File: src/rtl/bira_pkg.sv
// Shared types, sizes and helpers for the BIRA row-spare allocation datapath.
package bira_pkg;

    localparam int ADDR_W    = 10;
    localparam int BLK_W     = 2;
    localparam int ROW_W     = BLK_W + ADDR_W;
    localparam int NUM_SPARE = 4;
    localparam int HIT_W     = 4;
    localparam int CNT_W     = 3;
    localparam int IDX_W     = 2;

    // Spare count at which the next allocation uses the final spare.
    localparam logic [CNT_W-1:0] LAST_FREE_CNT = CNT_W'(NUM_SPARE - 1);

    typedef enum logic [2:0] {
        IDLE    = 3'd0,
        COLLECT = 3'd1,
        FULL    = 3'd2,
        DONE    = 3'd3,
        FAIL    = 3'd4
    } state_t;

    // Index of the lowest lane whose valid bit is clear; lane 0 when none are free.
    function automatic logic [IDX_W-1:0] lowest_free(input logic [NUM_SPARE-1:0] rlss);
        logic [IDX_W-1:0] idx;
        idx = {IDX_W{1'b0}};
        for (int i = NUM_SPARE - 1; i >= 0; i--) begin
            if (!rlss[i]) begin
                idx = IDX_W'(i);
            end else begin
                idx = idx;
            end
        end
        return idx;
    endfunction

endpackage

File: src/rtl/row_spare_alloc_if.sv
// Fault stream plus comparator handshake between the fault source and the allocator.
interface row_spare_alloc_if;
    import bira_pkg::*;

    logic             fault_valid;
    logic             fault_ready;
    logic [ROW_W-1:0] fault_row;
    logic             fault_last;
    logic             comp;
    logic [ROW_W-1:0] NPr;

    modport master (
        output fault_valid, fault_row, fault_last, comp,
        input  fault_ready, NPr
    );

    modport slave (
        input  fault_valid, fault_row, fault_last, comp,
        output fault_ready, NPr
    );

endinterface

File: src/rtl/spare_lane.sv
// One row-repair lane: stored row address, its valid flag and a saturating hit counter.
module spare_lane
    import bira_pkg::*;
(
    input  logic             clk,
    input  logic             rst,
    input  logic             clr_i,
    input  logic             load_i,
    input  logic             inc_i,
    input  logic [ROW_W-1:0] row_i,
    output logic [ROW_W-1:0] row_o,
    output logic             vld_o,
    output logic [HIT_W-1:0] hits_o
);

    localparam logic [HIT_W-1:0] HIT_MAX = {HIT_W{1'b1}};

    logic [ROW_W-1:0] row_q;
    logic             vld_q;
    logic [HIT_W-1:0] hits_q;

    // Lane storage: clear on reset/start, load on allocation, count hits up to saturation.
    always_ff @(posedge clk) begin
        if (rst || clr_i) begin
            row_q  <= {ROW_W{1'b0}};
            vld_q  <= 1'b0;
            hits_q <= {HIT_W{1'b0}};
        end else if (load_i) begin
            row_q  <= row_i;
            vld_q  <= 1'b1;
            hits_q <= {{(HIT_W-1){1'b0}}, 1'b1};
        end else if (inc_i && (hits_q != HIT_MAX)) begin
            hits_q <= hits_q + {{(HIT_W-1){1'b0}}, 1'b1};
        end
    end

    assign row_o  = row_q;
    assign vld_o  = vld_q;
    assign hits_o = hits_q;

endmodule

File: src/rtl/row_spare_alloc.sv
// Row-spare allocator: tracks four repair rows, counts hits and decides repairability.
module row_spare_alloc
    import bira_pkg::*;
(
    input  logic                       clk,
    input  logic                       rst,
    input  logic                       start,
    row_spare_alloc_if.slave           fif,
    output logic [ROW_W-1:0]           RRx1,
    output logic [ROW_W-1:0]           RRx2,
    output logic [ROW_W-1:0]           RRx3,
    output logic [ROW_W-1:0]           RRx4,
    output logic [NUM_SPARE-1:0]       RLSS,
    output logic [CNT_W-1:0]           spare_cnt,
    output logic [NUM_SPARE*HIT_W-1:0] hit_cnt,
    output logic                       done,
    output logic                       unrepairable
);

    state_t               state_q, state_d;
    logic [CNT_W-1:0]     spare_cnt_q, spare_cnt_d;
    logic                 done_q, unrep_q;

    logic [ROW_W-1:0]     lane_row_s  [NUM_SPARE];
    logic [HIT_W-1:0]     lane_hits_s [NUM_SPARE];
    logic [NUM_SPARE-1:0] lane_vld_s;
    logic [NUM_SPARE-1:0] lane_load_s;
    logic [NUM_SPARE-1:0] lane_inc_s;

    logic                 ready_s, accept_s, hit_s, miss_s, alloc_s;
    logic [IDX_W-1:0]     free_idx_s;

    assign ready_s         = (state_q == COLLECT) || (state_q == FULL);
    assign fif.fault_ready = ready_s;
    assign fif.NPr         = fif.fault_row;

    // Accept qualification and per-lane load/increment strobes; start blocks any accept.
    always_comb begin
        accept_s    = fif.fault_valid & ready_s & ~start;
        hit_s       = accept_s & fif.comp;
        miss_s      = accept_s & ~fif.comp;
        alloc_s     = miss_s & (state_q == COLLECT);
        free_idx_s  = lowest_free(lane_vld_s);
        lane_load_s = {NUM_SPARE{1'b0}};
        lane_inc_s  = {NUM_SPARE{1'b0}};
        for (int i = 0; i < NUM_SPARE; i++) begin
            lane_load_s[i] = alloc_s & (free_idx_s == IDX_W'(i));
            lane_inc_s[i]  = hit_s & lane_vld_s[i] & (lane_row_s[i] == fif.fault_row);
        end
    end

    // Next-state and spare-count logic; a miss when full outranks fault_last.
    always_comb begin
        state_d     = state_q;
        spare_cnt_d = spare_cnt_q;
        if (start) begin
            state_d     = COLLECT;
            spare_cnt_d = {CNT_W{1'b0}};
        end else begin
            case (state_q)
                IDLE: begin
                    state_d = IDLE;
                end
                COLLECT: begin
                    if (alloc_s) begin
                        spare_cnt_d = spare_cnt_q + {{(CNT_W-1){1'b0}}, 1'b1};
                        if (fif.fault_last) begin
                            state_d = DONE;
                        end else if (spare_cnt_q == LAST_FREE_CNT) begin
                            state_d = FULL;
                        end else begin
                            state_d = COLLECT;
                        end
                    end else if (hit_s && fif.fault_last) begin
                        state_d = DONE;
                    end else begin
                        state_d = COLLECT;
                    end
                end
                FULL: begin
                    if (miss_s) begin
                        state_d = FAIL;
                    end else if (hit_s && fif.fault_last) begin
                        state_d = DONE;
                    end else begin
                        state_d = FULL;
                    end
                end
                DONE: begin
                    state_d = DONE;
                end
                FAIL: begin
                    state_d = FAIL;
                end
                default: begin
                    state_d = IDLE;
                end
            endcase
        end
    end

    // State, spare count and registered status flags.
    always_ff @(posedge clk) begin
        if (rst) begin
            state_q     <= IDLE;
            spare_cnt_q <= {CNT_W{1'b0}};
            done_q      <= 1'b0;
            unrep_q     <= 1'b0;
        end else begin
            state_q     <= state_d;
            spare_cnt_q <= spare_cnt_d;
            done_q      <= (state_d == DONE);
            unrep_q     <= (state_d == FAIL);
        end
    end

    for (genvar g = 0; g < NUM_SPARE; g++) begin : g_lane
        spare_lane u_lane (
            .clk    (clk),
            .rst    (rst),
            .clr_i  (start),
            .load_i (lane_load_s[g]),
            .inc_i  (lane_inc_s[g]),
            .row_i  (fif.fault_row),
            .row_o  (lane_row_s[g]),
            .vld_o  (lane_vld_s[g]),
            .hits_o (lane_hits_s[g])
        );
        assign hit_cnt[g*HIT_W +: HIT_W] = lane_hits_s[g];
    end

    assign RRx1         = lane_row_s[0];
    assign RRx2         = lane_row_s[1];
    assign RRx3         = lane_row_s[2];
    assign RRx4         = lane_row_s[3];
    assign RLSS         = lane_vld_s;
    assign spare_cnt    = spare_cnt_q;
    assign done         = done_q;
    assign unrepairable = unrep_q;

endmodule

File: src/flat_wrapper.sv
// flat-port wrapper written by rule: the top's interface ports become plain ports
module row_spare_alloc_flat import bira_pkg::*;
  (clk, rst, start, RRx1, RRx2, RRx3, RRx4, RLSS, spare_cnt, hit_cnt, done, unrepairable, fif_fault_valid, fif_fault_row, fif_fault_last, fif_comp, fif_fault_ready, fif_NPr);
  row_spare_alloc_if fif_i ();
  input  logic clk;
  input  logic rst;
  input  logic start;
  output logic [ROW_W-1:0] RRx1;
  output logic [ROW_W-1:0] RRx2;
  output logic [ROW_W-1:0] RRx3;
  output logic [ROW_W-1:0] RRx4;
  output logic [NUM_SPARE-1:0] RLSS;
  output logic [CNT_W-1:0] spare_cnt;
  output logic [NUM_SPARE*HIT_W-1:0] hit_cnt;
  output logic done;
  output logic unrepairable;
  input wire logic [$bits(fif_i.fault_valid)-1:0] fif_fault_valid;
  input wire logic [$bits(fif_i.fault_row)-1:0] fif_fault_row;
  input wire logic [$bits(fif_i.fault_last)-1:0] fif_fault_last;
  input wire logic [$bits(fif_i.comp)-1:0] fif_comp;
  output wire logic [$bits(fif_i.fault_ready)-1:0] fif_fault_ready;
  output wire logic [$bits(fif_i.NPr)-1:0] fif_NPr;
  assign fif_i.fault_valid = fif_fault_valid;
  assign fif_i.fault_row = fif_fault_row;
  assign fif_i.fault_last = fif_fault_last;
  assign fif_i.comp = fif_comp;
  assign fif_fault_ready = fif_i.fault_ready;
  assign fif_NPr = fif_i.NPr;
  row_spare_alloc u_core (.clk(clk), .rst(rst), .start(start), .fif(fif_i), .RRx1(RRx1), .RRx2(RRx2), .RRx3(RRx3), .RRx4(RRx4), .RLSS(RLSS), .spare_cnt(spare_cnt), .hit_cnt(hit_cnt), .done(done), .unrepairable(unrepairable));
endmodule
File: config.mk
export PLATFORM = asap7
export DESIGN_NAME = row_spare_alloc_flat
export DESIGN_NICKNAME = d
export VERILOG_FILES = /design/src/rtl/bira_pkg.sv /design/src/rtl/row_spare_alloc_if.sv /design/src/rtl/spare_lane.sv /design/src/rtl/row_spare_alloc.sv /design/src/flat_wrapper.sv
export SDC_FILE = /design/constraint.sdc
export NUM_CORES = 1
export LEC_CHECK = 0
export BUFFER_PORTS_ARGS = -buffer_cell BUFx2_ASAP7_75t_R
export CAP_MARGIN = 10
export CORE_ASPECT_RATIO = 0.5
export CORE_MARGIN = 1
export CORE_UTILIZATION = 56
export CORNER = TC
export CTS_CLUSTER_SIZE = 40
export DETAILED_ROUTE_END_ITERATION = 8
export PLACE_DENSITY = 0.82
export RECOVER_POWER = 25
export SLEW_MARGIN = 10
export SYNTH_ARGS = -nofsm -noshare
export SYNTH_HDL_FRONTEND = slang
export SYNTH_SLANG_ARGS = --single-unit
File: constraint.sdc
# times in ps, capacitances in fF
create_clock -name clk -period 375 [get_ports clk]
set_input_delay 37.5 -clock clk [delete_from_list [all_inputs] [get_ports clk]]
set_output_delay 37.5 -clock clk [all_outputs]
set_load 2 [all_outputs]
File: asap7_excerpts/config.mk
# From asap7/config.mk (excerpt)
# A value set with ?= is a default, which the design's own settings replace.
export DONT_USE_CELLS          = *x1p*_ASAP7* *xp*_ASAP7*
export DONT_USE_CELLS          += SDF* ICG*
export IO_PLACER_H             ?= M4
export IO_PLACER_V             ?= M5
export MIN_ROUTING_LAYER       ?= M2
export MIN_CLK_ROUTING_LAYER   ?= M4
export MAX_ROUTING_LAYER       ?= M7
File: asap7_excerpts/tech.lef
# From asap7/lef/asap7_tech_1x_201209.lef (excerpt)
LAYER M2
  TYPE ROUTING ;
  DIRECTION HORIZONTAL ;
  WIDTH 0.018 ;
  PITCH 0.045 0.036 ;
END M2
LAYER M3
  TYPE ROUTING ;
  DIRECTION VERTICAL ;
  PITCH 0.036 ;
  WIDTH 0.018 ;
END M3
LAYER M4
  TYPE ROUTING ;
  DIRECTION HORIZONTAL ;
  PITCH 0.048 ;
  WIDTH 0.024 ;
END M4
LAYER M5
  TYPE ROUTING ;
  DIRECTION VERTICAL ;
  PITCH 0.048 ;
  WIDTH 0.024 ;
END M5
LAYER M6
  TYPE ROUTING ;
  DIRECTION HORIZONTAL ;
  PITCH 0.064 ;
  WIDTH 0.032 ;
END M6
LAYER M7
  TYPE ROUTING ;
  DIRECTION VERTICAL ;
  PITCH 0.064 ;
  WIDTH 0.032 ;
  TYPE ROUTING ;
  DIRECTION VERTICAL ;
END M7
# From asap7/lef/asap7sc7p5t_28_R_1x_220121a.lef (excerpt)
SITE asap7sc7p5t
  CLASS CORE ;
  SIZE 0.054 BY 0.270 ;
END asap7sc7p5t
File: asap7_excerpts/setRC.tcl
# From asap7/setRC.tcl (excerpt)
# kohm/um and fF/um, for estimates until the routed wires are extracted.
set_layer_rc -layer M2 -resistance 4.62311E-02 -capacitance 1.84542E-01
set_layer_rc -layer M3 -resistance 3.63251E-02 -capacitance 1.53955E-01
set_layer_rc -layer M4 -resistance 2.03083E-02 -capacitance 1.89434E-01
set_layer_rc -layer M5 -resistance 1.93005E-02 -capacitance 1.71593E-01
set_layer_rc -layer M6 -resistance 1.18619E-02 -capacitance 1.76146E-01
set_layer_rc -layer M7 -resistance 1.25311E-02 -capacitance 1.47030E-01
set_wire_rc -signal -resistance 3.23151E-02 -capacitance 1.73323E-01
set_wire_rc -clock -resistance 5.13971E-02 -capacitance 1.44549E-01
File: asap7_excerpts/cells.lib
/* Excerpt of the cell library that the flow read, with its values unchanged. It holds, for a
   selection of cell families, the type with the most total area after synthesis of the first run.
   Some cells of the worst setup path after synthesis of the first run are included. Delay tables
   are given for some arcs of that path. The other tables are samples, cut to their first index
   points. All files have the units and conditions of the first. Other cells, attributes and tables
   are omitted. */
/* asap7/lib/NLDM/asap7sc7p5t_OA_RVT_TT_nldm_211120.lib.gz */
library (asap7sc7p5t_OA_RVT_TT_nldm_211120) {
  delay_model : table_lookup;
  capacitive_load_unit (1,ff);
  leakage_power_unit : "1pW";
  time_unit : "1ps";
  voltage_unit : "1V";
  input_threshold_pct_fall : 50;
  input_threshold_pct_rise : 50;
  nom_temperature : 25;
  nom_voltage : 0.7;
  output_threshold_pct_fall : 50;
  output_threshold_pct_rise : 50;
  slew_lower_threshold_pct_fall : 10;
  slew_lower_threshold_pct_rise : 10;
  slew_upper_threshold_pct_fall : 90;
  slew_upper_threshold_pct_rise : 90;
  operating_conditions (PVT_0P7V_25C) {
    process : 1;
    temperature : 25;
    voltage : 0.7;
  }
  power_lut_template (power_template_7x7_x1) {
    variable_1 : input_transition_time;
    variable_2 : total_output_net_capacitance;
  }
  cell (OA211x2_ASAP7_75t_R) {
    area : 0.11664;
    leakage_power () {
      value : 158.446;
    }
    pin (Y) {
      direction : output;
      function : "(A1 * B * C) + (A2 * B * C)";
      internal_power () {
        related_pin : "C";
        when : "(!A1 * A2 * B)";
        rise_power (power_template_7x7_x1) {
          index_1 ("5, 10, 20");
          index_2 ("1.44, 2.88");
          values ( \
            "0.182451, 0.188444", \
            "0.18054, 0.186668", \
            "0.179179, 0.184837" \
          );
        }
      }
    }
    pin (A1) {
      direction : input;
      capacitance : 0.488092;
    }
    pin (A2) {
      direction : input;
      capacitance : 0.516908;
    }
    pin (B) {
      direction : input;
      capacitance : 0.393812;
    }
    pin (C) {
      direction : input;
      capacitance : 0.404454;
    }
  }
}
/* asap7/lib/NLDM/asap7sc7p5t_SEQ_RVT_TT_nldm_220123.lib */
library (asap7sc7p5t_SEQ_RVT_TT_nldm_220123) {
  power_lut_template (passive_power_template_7x1) {
    variable_1 : input_transition_time;
  }
  cell (DFFHQNx1_ASAP7_75t_R) {
    area : 0.2916;
    leakage_power () {
      value : 229.737;
    }
    pin (QN) {
      direction : output;
      function : "IQN";
    }
    pin (CLK) {
      direction : input;
      capacitance : 0.474736;
      internal_power () {
        when : "(!D * !QN)";
        fall_power (passive_power_template_7x1) {
          index_1 ("5, 10, 20");
          values ( \
            "0.573837, 0.570405, 0.564506" \
          );
        }
      }
    }
    pin (D) {
      direction : input;
      capacitance : 0.558822;
    }
    ff (IQN,IQNN) {
      clocked_on : "CLK";
      next_state : "!D";
    }
  }
}
/* asap7/lib/NLDM/asap7sc7p5t_SIMPLE_RVT_TT_nldm_211120.lib.gz */
library (asap7sc7p5t_SIMPLE_RVT_TT_nldm_211120) {
  lu_table_template (delay_template_7x7_x1) {
    variable_1 : input_net_transition;
    variable_2 : total_output_net_capacitance;
  }
  cell (NAND2x1_ASAP7_75t_R) {
    area : 0.08748;
    leakage_power () {
      value : 91.2355;
    }
    pin (Y) {
      direction : output;
      function : "(!A) + (!B)";
    }
    pin (A) {
      direction : input;
      capacitance : 0.990183;
    }
    pin (B) {
      direction : input;
      capacitance : 0.990331;
    }
  }
  cell (NAND2x2_ASAP7_75t_R) {
    area : 0.1458;
    pin (Y) {
      direction : output;
      function : "(!A) + (!B)";
      timing () {
        related_pin : "A";
        timing_sense : negative_unate;
        timing_type : combinational;
        cell_fall (delay_template_7x7_x1) {
          index_1 ("5, 10, 20, 40, 80, 160, 320");
          index_2 ("1.44, 2.88, 5.76, 11.52, 23.04, 46.08, 92.16");
          values ( \
            "7.44226, 9.55739, 13.724, 22.0059, 38.5354, 71.5759, 137.668", \
            "8.75903, 10.8969, 15.0795, 23.3684, 39.9211, 72.9752, 139.046", \
            "10.524, 13.0343, 17.5274, 25.8367, 42.3793, 75.4706, 141.546", \
            "13.0704, 16.1821, 21.4643, 30.6183, 47.2899, 80.4041, 146.417", \
            "16.0607, 20.2998, 27.0578, 38.0637, 56.6664, 90.0525, 155.718", \
            "18.7953, 24.8894, 34.2498, 48.8534, 71.4222, 108.513, 175.372", \
            "19.6311, 28.3298, 41.7867, 62.012, 92.0841, 137.895, 212.646" \
          );
        }
      }
    }
    pin (A) {
      direction : input;
      capacitance : 1.92205;
    }
    pin (B) {
      direction : input;
      capacitance : 2.03952;
    }
  }
  cell (NOR3x2_ASAP7_75t_R) {
    area : 0.2916;
    pin (Y) {
      direction : output;
      function : "(!A * !B * !C)";
      timing () {
        related_pin : "C";
        timing_sense : negative_unate;
        timing_type : combinational;
        cell_rise (delay_template_7x7_x1) {
          index_1 ("5, 10, 20, 40, 80, 160, 320");
          index_2 ("1.44, 2.88, 5.76, 11.52, 23.04, 46.08, 92.16");
          values ( \
            "12.25, 15.1724, 20.9265, 32.3426, 55.1275, 100.612, 191.582", \
            "13.7097, 16.6431, 22.4165, 33.8504, 56.6273, 102.135, 193.109", \
            "15.9975, 19.035, 24.8371, 36.2898, 59.1034, 104.605, 195.559", \
            "19.0341, 22.4728, 28.8302, 40.5325, 63.308, 108.853, 199.869", \
            "22.8087, 26.9339, 34.3221, 47.3751, 71.1116, 116.78, 207.833", \
            "26.4453, 31.983, 41.2857, 57.0135, 84.0632, 131.96, 223.193", \
            "28.2067, 35.9803, 48.9857, 69.3658, 102.296, 157.346, 253.647" \
          );
        }
      }
    }
    pin (A) {
      direction : input;
      capacitance : 2.66285;
    }
    pin (B) {
      direction : input;
      capacitance : 2.60414;
    }
    pin (C) {
      direction : input;
      capacitance : 2.40228;
    }
  }
  cell (OR5x1_ASAP7_75t_R) {
    area : 0.11664;
    pin (Y) {
      direction : output;
      function : "(A) + (B) + (C) + (D) + (E)";
      timing () {
        related_pin : "E";
        timing_sense : positive_unate;
        timing_type : combinational;
        cell_fall (delay_template_7x7_x1) {
          index_1 ("5, 10, 20, 40, 80, 160, 320");
          index_2 ("0.72, 1.44, 2.88, 5.76, 11.52, 23.04, 46.08");
          values ( \
            "45.4282, 49.9858, 57.2298, 69.0952, 89.6148, 127.793, 202.651", \
            "46.5301, 51.051, 58.3369, 70.1981, 90.7104, 128.885, 203.747", \
            "48.4148, 52.9409, 60.2208, 72.0801, 92.6114, 130.787, 205.631", \
            "51.6454, 56.1852, 63.4548, 75.3126, 95.836, 134.026, 208.878", \
            "56.4926, 61.1164, 68.4875, 80.4544, 101.062, 139.182, 214.048", \
            "62.7173, 67.5539, 75.1443, 87.3886, 108.389, 146.953, 221.826", \
            "71.0968, 76.2651, 84.3625, 97.1768, 118.579, 157.382, 232.573" \
          );
        }
      }
    }
    pin (A) {
      direction : input;
      capacitance : 0.516661;
    }
    pin (B) {
      direction : input;
      capacitance : 0.469667;
    }
    pin (C) {
      direction : input;
      capacitance : 0.468006;
    }
    pin (D) {
      direction : input;
      capacitance : 0.468636;
    }
    pin (E) {
      direction : input;
      capacitance : 0.505944;
    }
  }
}
# Word-level counts from Yosys, hierarchy flattened
# Cells that the tools add are included.
[word_totals]
inputBits = 18
register_bits = 76
[classes]
n_reduce_logical = 18
addsub = 5
bitwise = 19
eq_ne = 18
muxes = 20
[op_table]
columns = ["cell", "count"]
rows = [
  ["equality test 12 bit", 4],
  ["AND 1 bit", 17],
  ["adder 4 x 1 -> 4 bit, second input constant", 4],
  ["inequality test 4 bit, second input constant", 4],
  ["equality test 3 x 2 -> 1 bit, second input constant", 4],
  ["two-way mux 2 bit", 6],
  ["two-way mux 3 bit", 4],
  ["case mux 3 bit (4 select lines)", 1],
  ["OR reduction 2 bit", 5],
  ["two-way mux 1 bit", 9],
  ["nonzero test 2 bit", 4],
  ["equality test 3 bit, second input constant", 2],
  ["logical AND 1 bit", 5],
  ["equality test 2 bit, second input constant", 2],
  ["adder 3 x 1 -> 3 bit, second input constant", 1],
  ["equality test 3 x 1 -> 1 bit, second input constant", 1],
  ["equality test 2 x 1 -> 1 bit, second input constant", 1],
  ["zero test 2 bit", 1],
  ["logical OR 1 bit", 2],
  ["inverter 1 bit", 2],
  ["AND reduction 2 bit", 1],
]

# Depth between registers and ports, before layout
# Gate-level depths: netlist of the first run.
[logic_depth]
depth_word = 11
depth_mapped = 8
mapped_depth_nobuf = 5

# Hierarchy
# From an unflattened synthesis of the first run, not the netlist that was laid out.
[unflattened]
cells_unflattened = 462
hier_area_um2 = 58.116
[by_module_without_submodules]
columns = ["module", "area_per_inst_um2", "cells_each", "n_inst", "seq_area_each_um2"]
rows = [
  ["spare_lane", 10.191, 80, 4, 4.957],
  ["row_spare_alloc", 17.350, 142, 1, 2.041],
]

# Least setup slack after synthesis of the first run
# Ideal clock, no wire load.
[synth_timing]
kind = "register -> register"
startpoint = "register u_core.unrepairable (netlist name)"
endpoint = "register u_core.g_lane[2].u_lane.hits_q[0]"
setup_slack_ps = 65.7
path_buffers = 2
path_stages_with_launch = 8
arrival_ps = 288.1
required_ps = 353.7
cell_sequence = "DFFHQNx1 -> NAND2x2 -> OR5x1 -> BUFx6f -> OR4x1 -> BUFx6f -> OA211x2 -> NOR3x2"
[synth_rtl]
columns = ["element", "line_no", "source"]
rows = [
  ["end signal: assignment", "spare_lane.sv:27", "hits_q <= {HIT_W{1'b0}};"],
  ["end signal: assignment", "spare_lane.sv:31", "hits_q <= {{(HIT_W-1){1'b0}}, 1'b1};"],
  ["end signal: assignment", "spare_lane.sv:33", "hits_q <= hits_q + {{(HIT_W-1){1'b0}}, 1'b1};"],
  ["end: declaration", "spare_lane.sv:20", "logic [HIT_W-1:0] hits_q;"],
]

# Use of the excerpt's cells after synthesis of the first run
[synth_cell_usage]
columns = ["lib_cell", "count", "total_area_um2"]
rows = [
  ["DFFHQNx1", 75, 21.870],
  ["OA211x2", 57, 6.648],
  ["NAND2x1", 53, 4.636],
  ["OR5x1", 5, 0.583],
  ["NOR3x2", 1, 0.292],
  ["NAND2x2", 1, 0.146],
  ["types not in the excerpt (35)", 312, 29.466],
  ["all cells", 504, 63.642],
]

# Cell delays on the worst setup path before layout of the first run
# Ideal clock, no wire load.
[synth_path_start]
kind = "register -> register"
launch_clk_at_ps = 0.0
[synth_arcs]
columns = ["lib_cell", "arc", "edge_in_out", "in_slew_ps", "output_load_fF", "arc_delay_ps"]
rows = [
  ["DFFHQNx1", "CLK to QN", "rise to rise", 0.0, 5.69, 71.0],
  ["NAND2x2", "A to Y", "rise to fall", 60.2, 1.64, 15.1],
  ["OR5x1", "E to Y", "fall to fall", 15.1, 1.71, 53.4],
  ["BUFx6f", "A to Y", "fall to fall", 23.6, 7.04, 25.4],
  ["OR4x1", "D to Y", "fall to fall", 13.0, 1.20, 41.0],
  ["BUFx6f", "A to Y", "fall to fall", 17.9, 9.42, 25.1],
  ["OA211x2", "C to Y", "fall to fall", 15.5, 2.40, 43.3],
  ["NOR3x2", "C to Y", "fall to rise", 18.9, 0.56, 13.9],
]
[synth_capture]
arrival_ps = 288.1
required_ps = 353.7
setup_slack_ps = 65.7

==> results of run 1 <==
-- what timing repair did --
item / CTS / global route
setup buffers: 0 / 0
setup endpoints to repair: 0 / 0
hold buffers: 1 / 0
endpoints found under the hold margin: 1 / 0
-- cells in the mapped netlist (2+ instances only) --
master | number | share of area, %
INVx1 | 81 | 5.6
DFFHQNx1 | 75 | 34
OA211x2 | 57 | 10
NAND2x1 | 53 | 7.3
BUFx2 | 39 | 4.5
AND3x1 | 20 | 2.7
OR2x2 | 20 | 2.7
XOR2x2 | 18 | 4.5
XNOR2x2 | 13 | 3.3
AND4x1 | 12 | 1.9
AND2x2 | 10 | 1.4
NOR2x1 | 10 | 1.4
OR3x1 | 10 | 1.4
OA21x2 | 9 | 1.4
OR4x1 | 9 | 1.4
AO21x1 | 7 | 0.96
NOR3x1 | 6 | 1.5
AND5x1 | 5 | 0.92
NAND3x1 | 5 | 1.3
OR5x1 | 5 | 0.92
AO31x2 | 4 | 1.5
BUFx6f | 4 | 0.92
AO32x1 | 3 | 0.55
AOI211x1 | 3 | 0.82
OA22x2 | 3 | 0.69
AO221x1 | 2 | 0.46
AOI21x1 | 2 | 0.37
AOI22x1 | 2 | 0.46
BUFx3 | 2 | 0.27
BUFx4f | 2 | 0.37
OA31x2 | 2 | 0.69
OR4x2 | 2 | 0.37
-- power breakdown --
group          switching [mW]  internal, mW
Combinational          0.0244        0.0192
Clock                  0.0792        0.0702
Sequential            0.00115         0.236
Total                   0.105         0.326
-- path summary, 6_finish.rpt --
| path | start | to | slack (ps) |
|---|---|---|---|
| worst min-delay path | rst | u_core.state_q[0] | 12 |
| worst max-delay path | u_core.unrepairable | u_core.g_lane[3].u_lane.row_o[0] | 43 |
| worst min register to register | u_core.g_lane[3].u_lane.vld_o | u_core.g_lane[3].u_lane.vld_o | 63 |
| worst max register to register | u_core.unrepairable | u_core.g_lane[3].u_lane.row_o[0] | 43 |
-- routing by layer --
metal  wire length, µm  share of wire, %
M7                   0                 0
M5                  53               4.0
M3                 567                43
M2                 546                41
M4                 155                12
M6                   0                 0
-- worst max-delay path: cells and delay by family, from the launching register on --
family	cells	cell delay (ps)
buffers and inverters	1	39
DFF	1	81
AOI/OAI and AO/OA	1	28
and+or+nand+nor	4	166
-- logic make-up after synthesis --
family                    after synthesis  share of synthesized area (%)
AOI/OAI and AO/OA                      98                           19.2
and+or+nand+nor                       171                           26.6
xor gates and xnor gates               31                           7.81
DFF                                    75                           34.4
buffers and inverters                 129                           12.0
-- state kept, by name, summed over array words and instances (netlist names) --
name,cells
u_core.done,1
u_core.g_lane.u_lane.row_o,48
u_core.unrepairable,1
u_core.g_lane.u_lane.vld_o,4
u_core.g_lane.u_lane.hits_o,16
u_core.spare_cnt,3
u_core.state_q,2
-- layout make-up --
| type | instances | area (µm²) |
|---|---|---|
| clock buffer | 14 | 1.50 |
| sequential | 75 | 21.9 |
| timing repair buffer | 111 | 8.25 |
| inverter | 81 | 3.54 |
| fill | 596 | 38.5 |
| tap | 54 | 1.57 |
| clock inverter | 1 | 0.0729 |
| multi-input combinational | 300 | 34.1 |
==> results.yml, run 1 <==
critical_path:
  worstRegToRegCells: 6
  required_ps: 427
  arrival_ps: 383
  startpoint_type: "register"
  path_cells: "NAND2x2 -> OR5x1 -> OR5x1 -> BUFx6f -> NAND2x1 -> OA211x2"
  cp_max_fo: 19
  cp_slowest_cell: "DFFHQNx1"
  critPathMaxStageDelay_ps: 81
  path_common_cell: "OR5x1"
  critPathKind: "register to register"
  cp-end-kind: "register"
clocking:
  tritoncts: "done"
  root_buffer: "BUFx4"
  post_cts_resized: 0
  cts_sinks: 75
  clockBufferDepth: 2
  path_clk_slew_ps: 22
  cts_max_level: 3
  cts_buffers: 9
  clk-insertion-delay-late_ps: 63
yosys:
  syn-cell-area_um2: 63.6
  synth_nets: 522
  ys_ff_latch: 75
  seq_area_frac_synth_pct: 34.4
  avgSynthCellArea_um2: 0.126
  async_flop_share_pct: 0
  yosys_warnings: 1
  synth_cell_type_count: 41
  syn_inst: 504
  synth_ff_type: "DFFHQNx1"
floorplanning:
  coreArea_um2: 109
  die_area_um2: 163
  die_y_um: 9.54
  die_w_um: 17.1
  rows: 27
  io_pins: 104
  initial_core_util_pct: 58.2
worst_hold_path:
  min_path_type: "primary input to register"
  hold_depth: 4
layout:
  final_nets: 596
  diodes: 0
  layout_common_cells: "BUFx2 (106), INVx1 (81), DFFHQNx1 (75)"
  drive_gt1_share_pct: 46.2
  stdcell_area_um2: 70.9
  layout.cells.non_filler: 636
  syn2layout_area_growth_pct: 11.5
  layout_commonest_cell: "BUFx2"
  post-route-util_pct: 64.8
global_route:
  overflow: 0
  m3_usage_pct: 17.3
  grt_pass1_wl_um: 2040
  grt_util_m2_pct: 25.0
  grt_pass1_vias: 4207
  m4_usage_pct: 3.82
  grt-busiest-layer: "M2"
  grt_max_degree: 27
  grt_util_all_layers_pct: 10.0
sta:
  fmax_mhz: 3020
  slew_viol_final: 0
  period_share_pct: 88.4
  tightest_slew_ps: 127
  setup_violations: 0
  fin_crit_ps: 332
  hold_ws_ps: 12.5
  setup_tns_ps: 0
  relSlewSlack_pct: 60.3
  hold_violations: 0
  final.setup.worst_slack_ps: 43.3
  finClkSkew_ps: 4.15
  rsz0062_at_grt: "no"
place:
  dp_hpwl_um: 1010
  gp_congestion: 0.559
  dp.cells: 620
  place_area_um2: 69.3
  pre_cts_slack_ps: 47.5
  port_buffers: 103
power:
  p_total_uw: 430
  power.density_nw_per_um2: 6070
  ir_drop_mv: 1.96
  p_leak_nw: 67.2
route:
  drt-total-wl_um: 1320
  first_pass_iters: 4
  vias_per_cell: 7.42
  route.detailed.wl_per_inst_um: 2.08
  drt-initial-drc-count: 101
  ant_nets: 0
  vias: 4719
  drc_errors: 0
status:
  status: "finished clean"
flow_run:
  max_cap_violations: 0
(Power assumes the default switching activity.)
==> inputs of run 2 (changes only) <==
==> constraint.sdc (replaced) <==
# times in ps, capacitances in fF
create_clock -name clk -period 375 [get_ports clk]
set_input_delay 56.25 -clock clk [delete_from_list [all_inputs] [get_ports clk]]
set_output_delay 56.25 -clock clk [all_outputs]
set_load 2 [all_outputs]
==> results.yml, run 2 (synthesis results as in run 1) <==
route:
  route.detailed.wl_per_inst_um: 2.09
  drt-total-wl_um: 1330
  drc_errors: 0
  drt-initial-drc-count: 134
  vias: 4778
  ant_nets: 0
  first_pass_iters: 2
  vias_per_cell: 7.51
layout:
  largest_reg_flops: 48
  layout.cells.non_filler: 636
  final_nets: 595
  syn2layout_area_growth_pct: 12.5
  layout_commonest_cell: "BUFx2"
  nFillCells: 599
  diodes: 0
  multi_input_area_um2: 34.1
  seq_area_um2: 21.9
  drive_gt1_share_pct: 46.2
  layout_common_cells: "BUFx2 (104), INVx1 (81), DFFHQNx1 (75)"
clocking:
  tritoncts: "done"
  root_buffer: "BUFx4"
  cts_buffers: 9
  clk-insertion-delay-late_ps: 65
  path_clk_slew_ps: 23
  hold_buffers: 0
  post_cts_resized: 0
  cts_max_level: 3
  cts_sinks: 75
  clockBufferDepth: 2
  cts_setup_buffers: 0
power:
  p_leak_nw: 68.4
  ir_drop_mv: 2.03
  power.density_nw_per_um2: 6670
  p_total_uw: 477
floorplanning:
  initial_core_util_pct: 58.2
  coreArea_um2: 109
  io_pins: 104
  rows: 27
  die_y_um: 9.54
  die_area_um2: 163
  die_w_um: 17.1
place:
  gp_congestion: 0.546
  pre_cts_slack_ps: 59.4
  dp_hpwl_um: 1020
  dp.cells: 620
  port_buffers: 103
global_route:
  grt_pass1_wl_um: 2070
  overflow: 0
  grt_pass1_vias: 4360
  grt_max_degree: 28
  grt_util_all_layers_pct: 10.1
sta:
  period_share_pct: 85.6
  finClkSkew_ps: 4.74
  fin_crit_ps: 321
  setup_violations: 0
  hold_ws_ps: 16.2
  rsz0062_at_grt: "no"
  slew_viol_final: 0
  hold_violations: 0
  final.setup.worst_slack_ps: 53.8
  relSlewSlack_pct: 61.6
  setup_tns_ps: 0
  fmax_mhz: 3110
  tightest_slew_ps: 123
status:
  status: "finished clean"
critical_path:
  required_ps: 434
  cp-end-kind: "register"
  cp_max_fo: 11
  startpoint_type: "register"
  arrival_ps: 380
  critPathKind: "register to register"
flow_run:
  max_cap_violations: 0
worst_hold_path:
  min_path_type: "primary input to register"
-- run 2: cell type report --
cell class                 count  share of cell area, %
sequential                    75                   30.5
clock inverter                 1                  0.102
timing repair buffer         110                   11.5
tap                           54                   2.20
multi-input combinational    300                   47.7
clock buffer                  15                   3.01
inverter                      81                   4.95
-- run 2: routing by layer --
metal / routed length, µm / vias up / GRT usage (%) / part of all wire, %
M7: 0 / - / 0 / 0
M4: 173 / 72 / 3.97 / 13
M2: 524 / 2516 / 24.1 / 39
M3: 581 / 354 / 18.2 / 44
M1: - / 1836 / - / -
M6: 0 / 0 / 0 / 0
M5: 51 / 0 / 3.03 / 3.8
-- run 2: through the flow --
step	util [%]	instance area (µm²)
global placement	63.4	69.4
detailed placement	63.4	69.4
CTS	65.4	71.6
global route	65.4	71.6
finish	65.4	71.6
floorplan	-	63.6
-- run 2: where the power goes --
group          switching (mW)  internal, mW  leakage (nW)
sequential            0.00119         0.236          16.4
clock                  0.0851         0.111          2.99
combinational          0.0244        0.0191          49.0
total                   0.111         0.367          68.4
-- run 2: path summary, 6_finish.rpt --
path                            slack, ps                          start  depth (start not counted)                                to
worst max-delay path                   54            u_core.unrepairable                          6  u_core.g_lane[1].u_lane.row_o[3]
worst min-delay path                   16                            rst                          3                 u_core.state_q[0]
worst max register to register         54            u_core.unrepairable                          6  u_core.g_lane[1].u_lane.row_o[3]
worst min register to register         62  u_core.g_lane[3].u_lane.vld_o                          1     u_core.g_lane[3].u_lane.vld_o
-- run 2: critical path, cell delays in order, from the launching register on --
cell and delay (ps):
DFFHQNx1 82, NAND2x2 17, OR5x1 56, BUFx3 32, OR3x1 57, OR2x2 35
OA211x2 35
==> inputs of run 3 (changes only) <==
--- a/config.mk
+++ b/config.mk
@@ -13,7 +13,7 @@
 export CORNER = TC
 export CTS_CLUSTER_SIZE = 40
 export DETAILED_ROUTE_END_ITERATION = 8
-export PLACE_DENSITY = 0.82
+export PLACE_DENSITY = 0.85
 export RECOVER_POWER = 25
 export SLEW_MARGIN = 10
 export SYNTH_ARGS = -nofsm -noshare
==> results.yml, run 3 (synthesis results as in run 1) <==
place:
  dp_hpwl_um: 1000
  gp_congestion: 0.574
  port_buffers: 103
critical_path:
  cp-end-kind: "register"
  arrival_ps: 385
  startpoint_type: "register"
  cp_max_fo: 11
  critPathKind: "register to register"
  required_ps: 434
power:
  p_total_uw: 510
  power.density_nw_per_um2: 7090
  ir_drop_mv: 2.58
  p_leak_nw: 69.1
clocking:
  cts_setup_buffers: 0
  cts_buffers: 9
  path_clk_slew_ps: 25
  root_buffer: "BUFx4"
  hold_buffers: 0
  cts_sinks: 75
  clk-insertion-delay-late_ps: 64
  tritoncts: "done"
  cts_max_level: 3
  clockBufferDepth: 2
  post_cts_resized: 0
flow_run:
  max_cap_violations: 0
layout:
  final_nets: 593
  nFillCells: 569
  largest_reg_flops: 48
  layout_commonest_cell: "BUFx2"
  drive_gt1_share_pct: 46.0
  layout_common_cells: "BUFx2 (104), INVx1 (81), DFFHQNx1 (75)"
  syn2layout_area_growth_pct: 13.0
  post-route-util_pct: 65.7
  diodes: 0
route:
  drc_errors: 0
  ant_nets: 0
  first_pass_iters: 4
  vias: 4778
  route.detailed.wl_per_inst_um: 2.12
  wl_m3_um: 597
  drt-total-wl_um: 1350
  drt-initial-drc-count: 155
  vias_per_cell: 7.54
  wl_m4_um: 170
  m2Wirelength_um: 509
floorplanning:
  die_area_um2: 163
  initial_core_util_pct: 58.2
  die_w_um: 17.1
  die_y_um: 9.54
  coreArea_um2: 109
  io_pins: 104
  rows: 27
status:
  status: "finished clean"
sta:
  slew_viol_final: 0
  period_share_pct: 86.9
  fmax_mhz: 3070
  setup_violations: 0
  finClkSkew_ps: 3.71
  hold_violations: 0
  rsz0062_at_grt: "no"
  tightest_slew_ps: 129
  relSlewSlack_pct: 59.8
  fin_crit_ps: 326
  setup_tns_ps: 0
  hold_ws_ps: 14.6
global_route:
  grt_util_m2_pct: 23.6
  grt_max_degree: 63
  grt_pass1_wl_um: 2110
  grt_util_all_layers_pct: 10.2
  grt_pass1_vias: 4472
  grt-busiest-layer: "M2"
  m4_usage_pct: 3.60
  m3_usage_pct: 19.0
  overflow: 0
worst_hold_path:
  min_path_type: "primary input to register"
==> run 3: power by group <==
group,switching (mW),total [mW],internal (mW)
clock,0.0904,0.229,0.139
sequential,0.00114,0.237,0.236
combinational,0.0243,0.0432,0.0188
total,0.116,0.510,0.394
==> run 3: path summary, 6_finish.rpt <==
kind / startpoint / to / slack (ps) / cells after the start
hold / removal: rst / u_core.state_q[0] / 15 / 3
hold reg to reg: u_core.g_lane[3].u_lane.vld_o / u_core.g_lane[3].u_lane.vld_o / 63 / 1
setup reg to reg: u_core.unrepairable / u_core.g_lane[1].u_lane.row_o[3] / 49 / 6
setup / recovery: u_core.unrepairable / u_core.g_lane[1].u_lane.row_o[3] / 49 / 6
==> run 3: worst max-delay path: stages, from the launching register on <==
cell and delay [ps]:
DFFHQNx1 82, NAND2x2 16, OR5x1 57, BUFx3 33, OR3x1 58, OR2x2 36
OA211x2 35
==> run 3: cell type report <==
cell class | instances | area, µm² | area share [%]
inverters | 81 | 3.54 | 4.93
multi-input cells | 300 | 34.1 | 47.5
well taps | 54 | 1.57 | 2.19
clock buffers | 14 | 2.51 | 3.49
clock inverters | 2 | 0.175 | 0.243
repair buffers | 108 | 8.12 | 11.3
flip-flops and latches | 75 | 21.9 | 30.4
==> run 3: metal layers <==
| metal | share of wire (%) | vias up |
|---|---|---|
| M7 | 0 | - |
| M6 | 0 | 0 |
| M5 | 5.1 | 0 |
| M4 | 13 | 84 |
| M3 | 44 | 352 |
| M2 | 38 | 2510 |
| M1 | - | 1832 |
==> run 3: per-stage QoR <==
stage	std cells	area, µm²	setup slack (ps)
3_3_place_gp	618	69.2	60.6
3_5_place_dp	618	69.2	56.7
6_report	634	71.9	49.2
4_1_cts	634	71.9	54.2
5_1_grt	634	71.9	43.7
2_1_floorplan	504	63.6	65.7
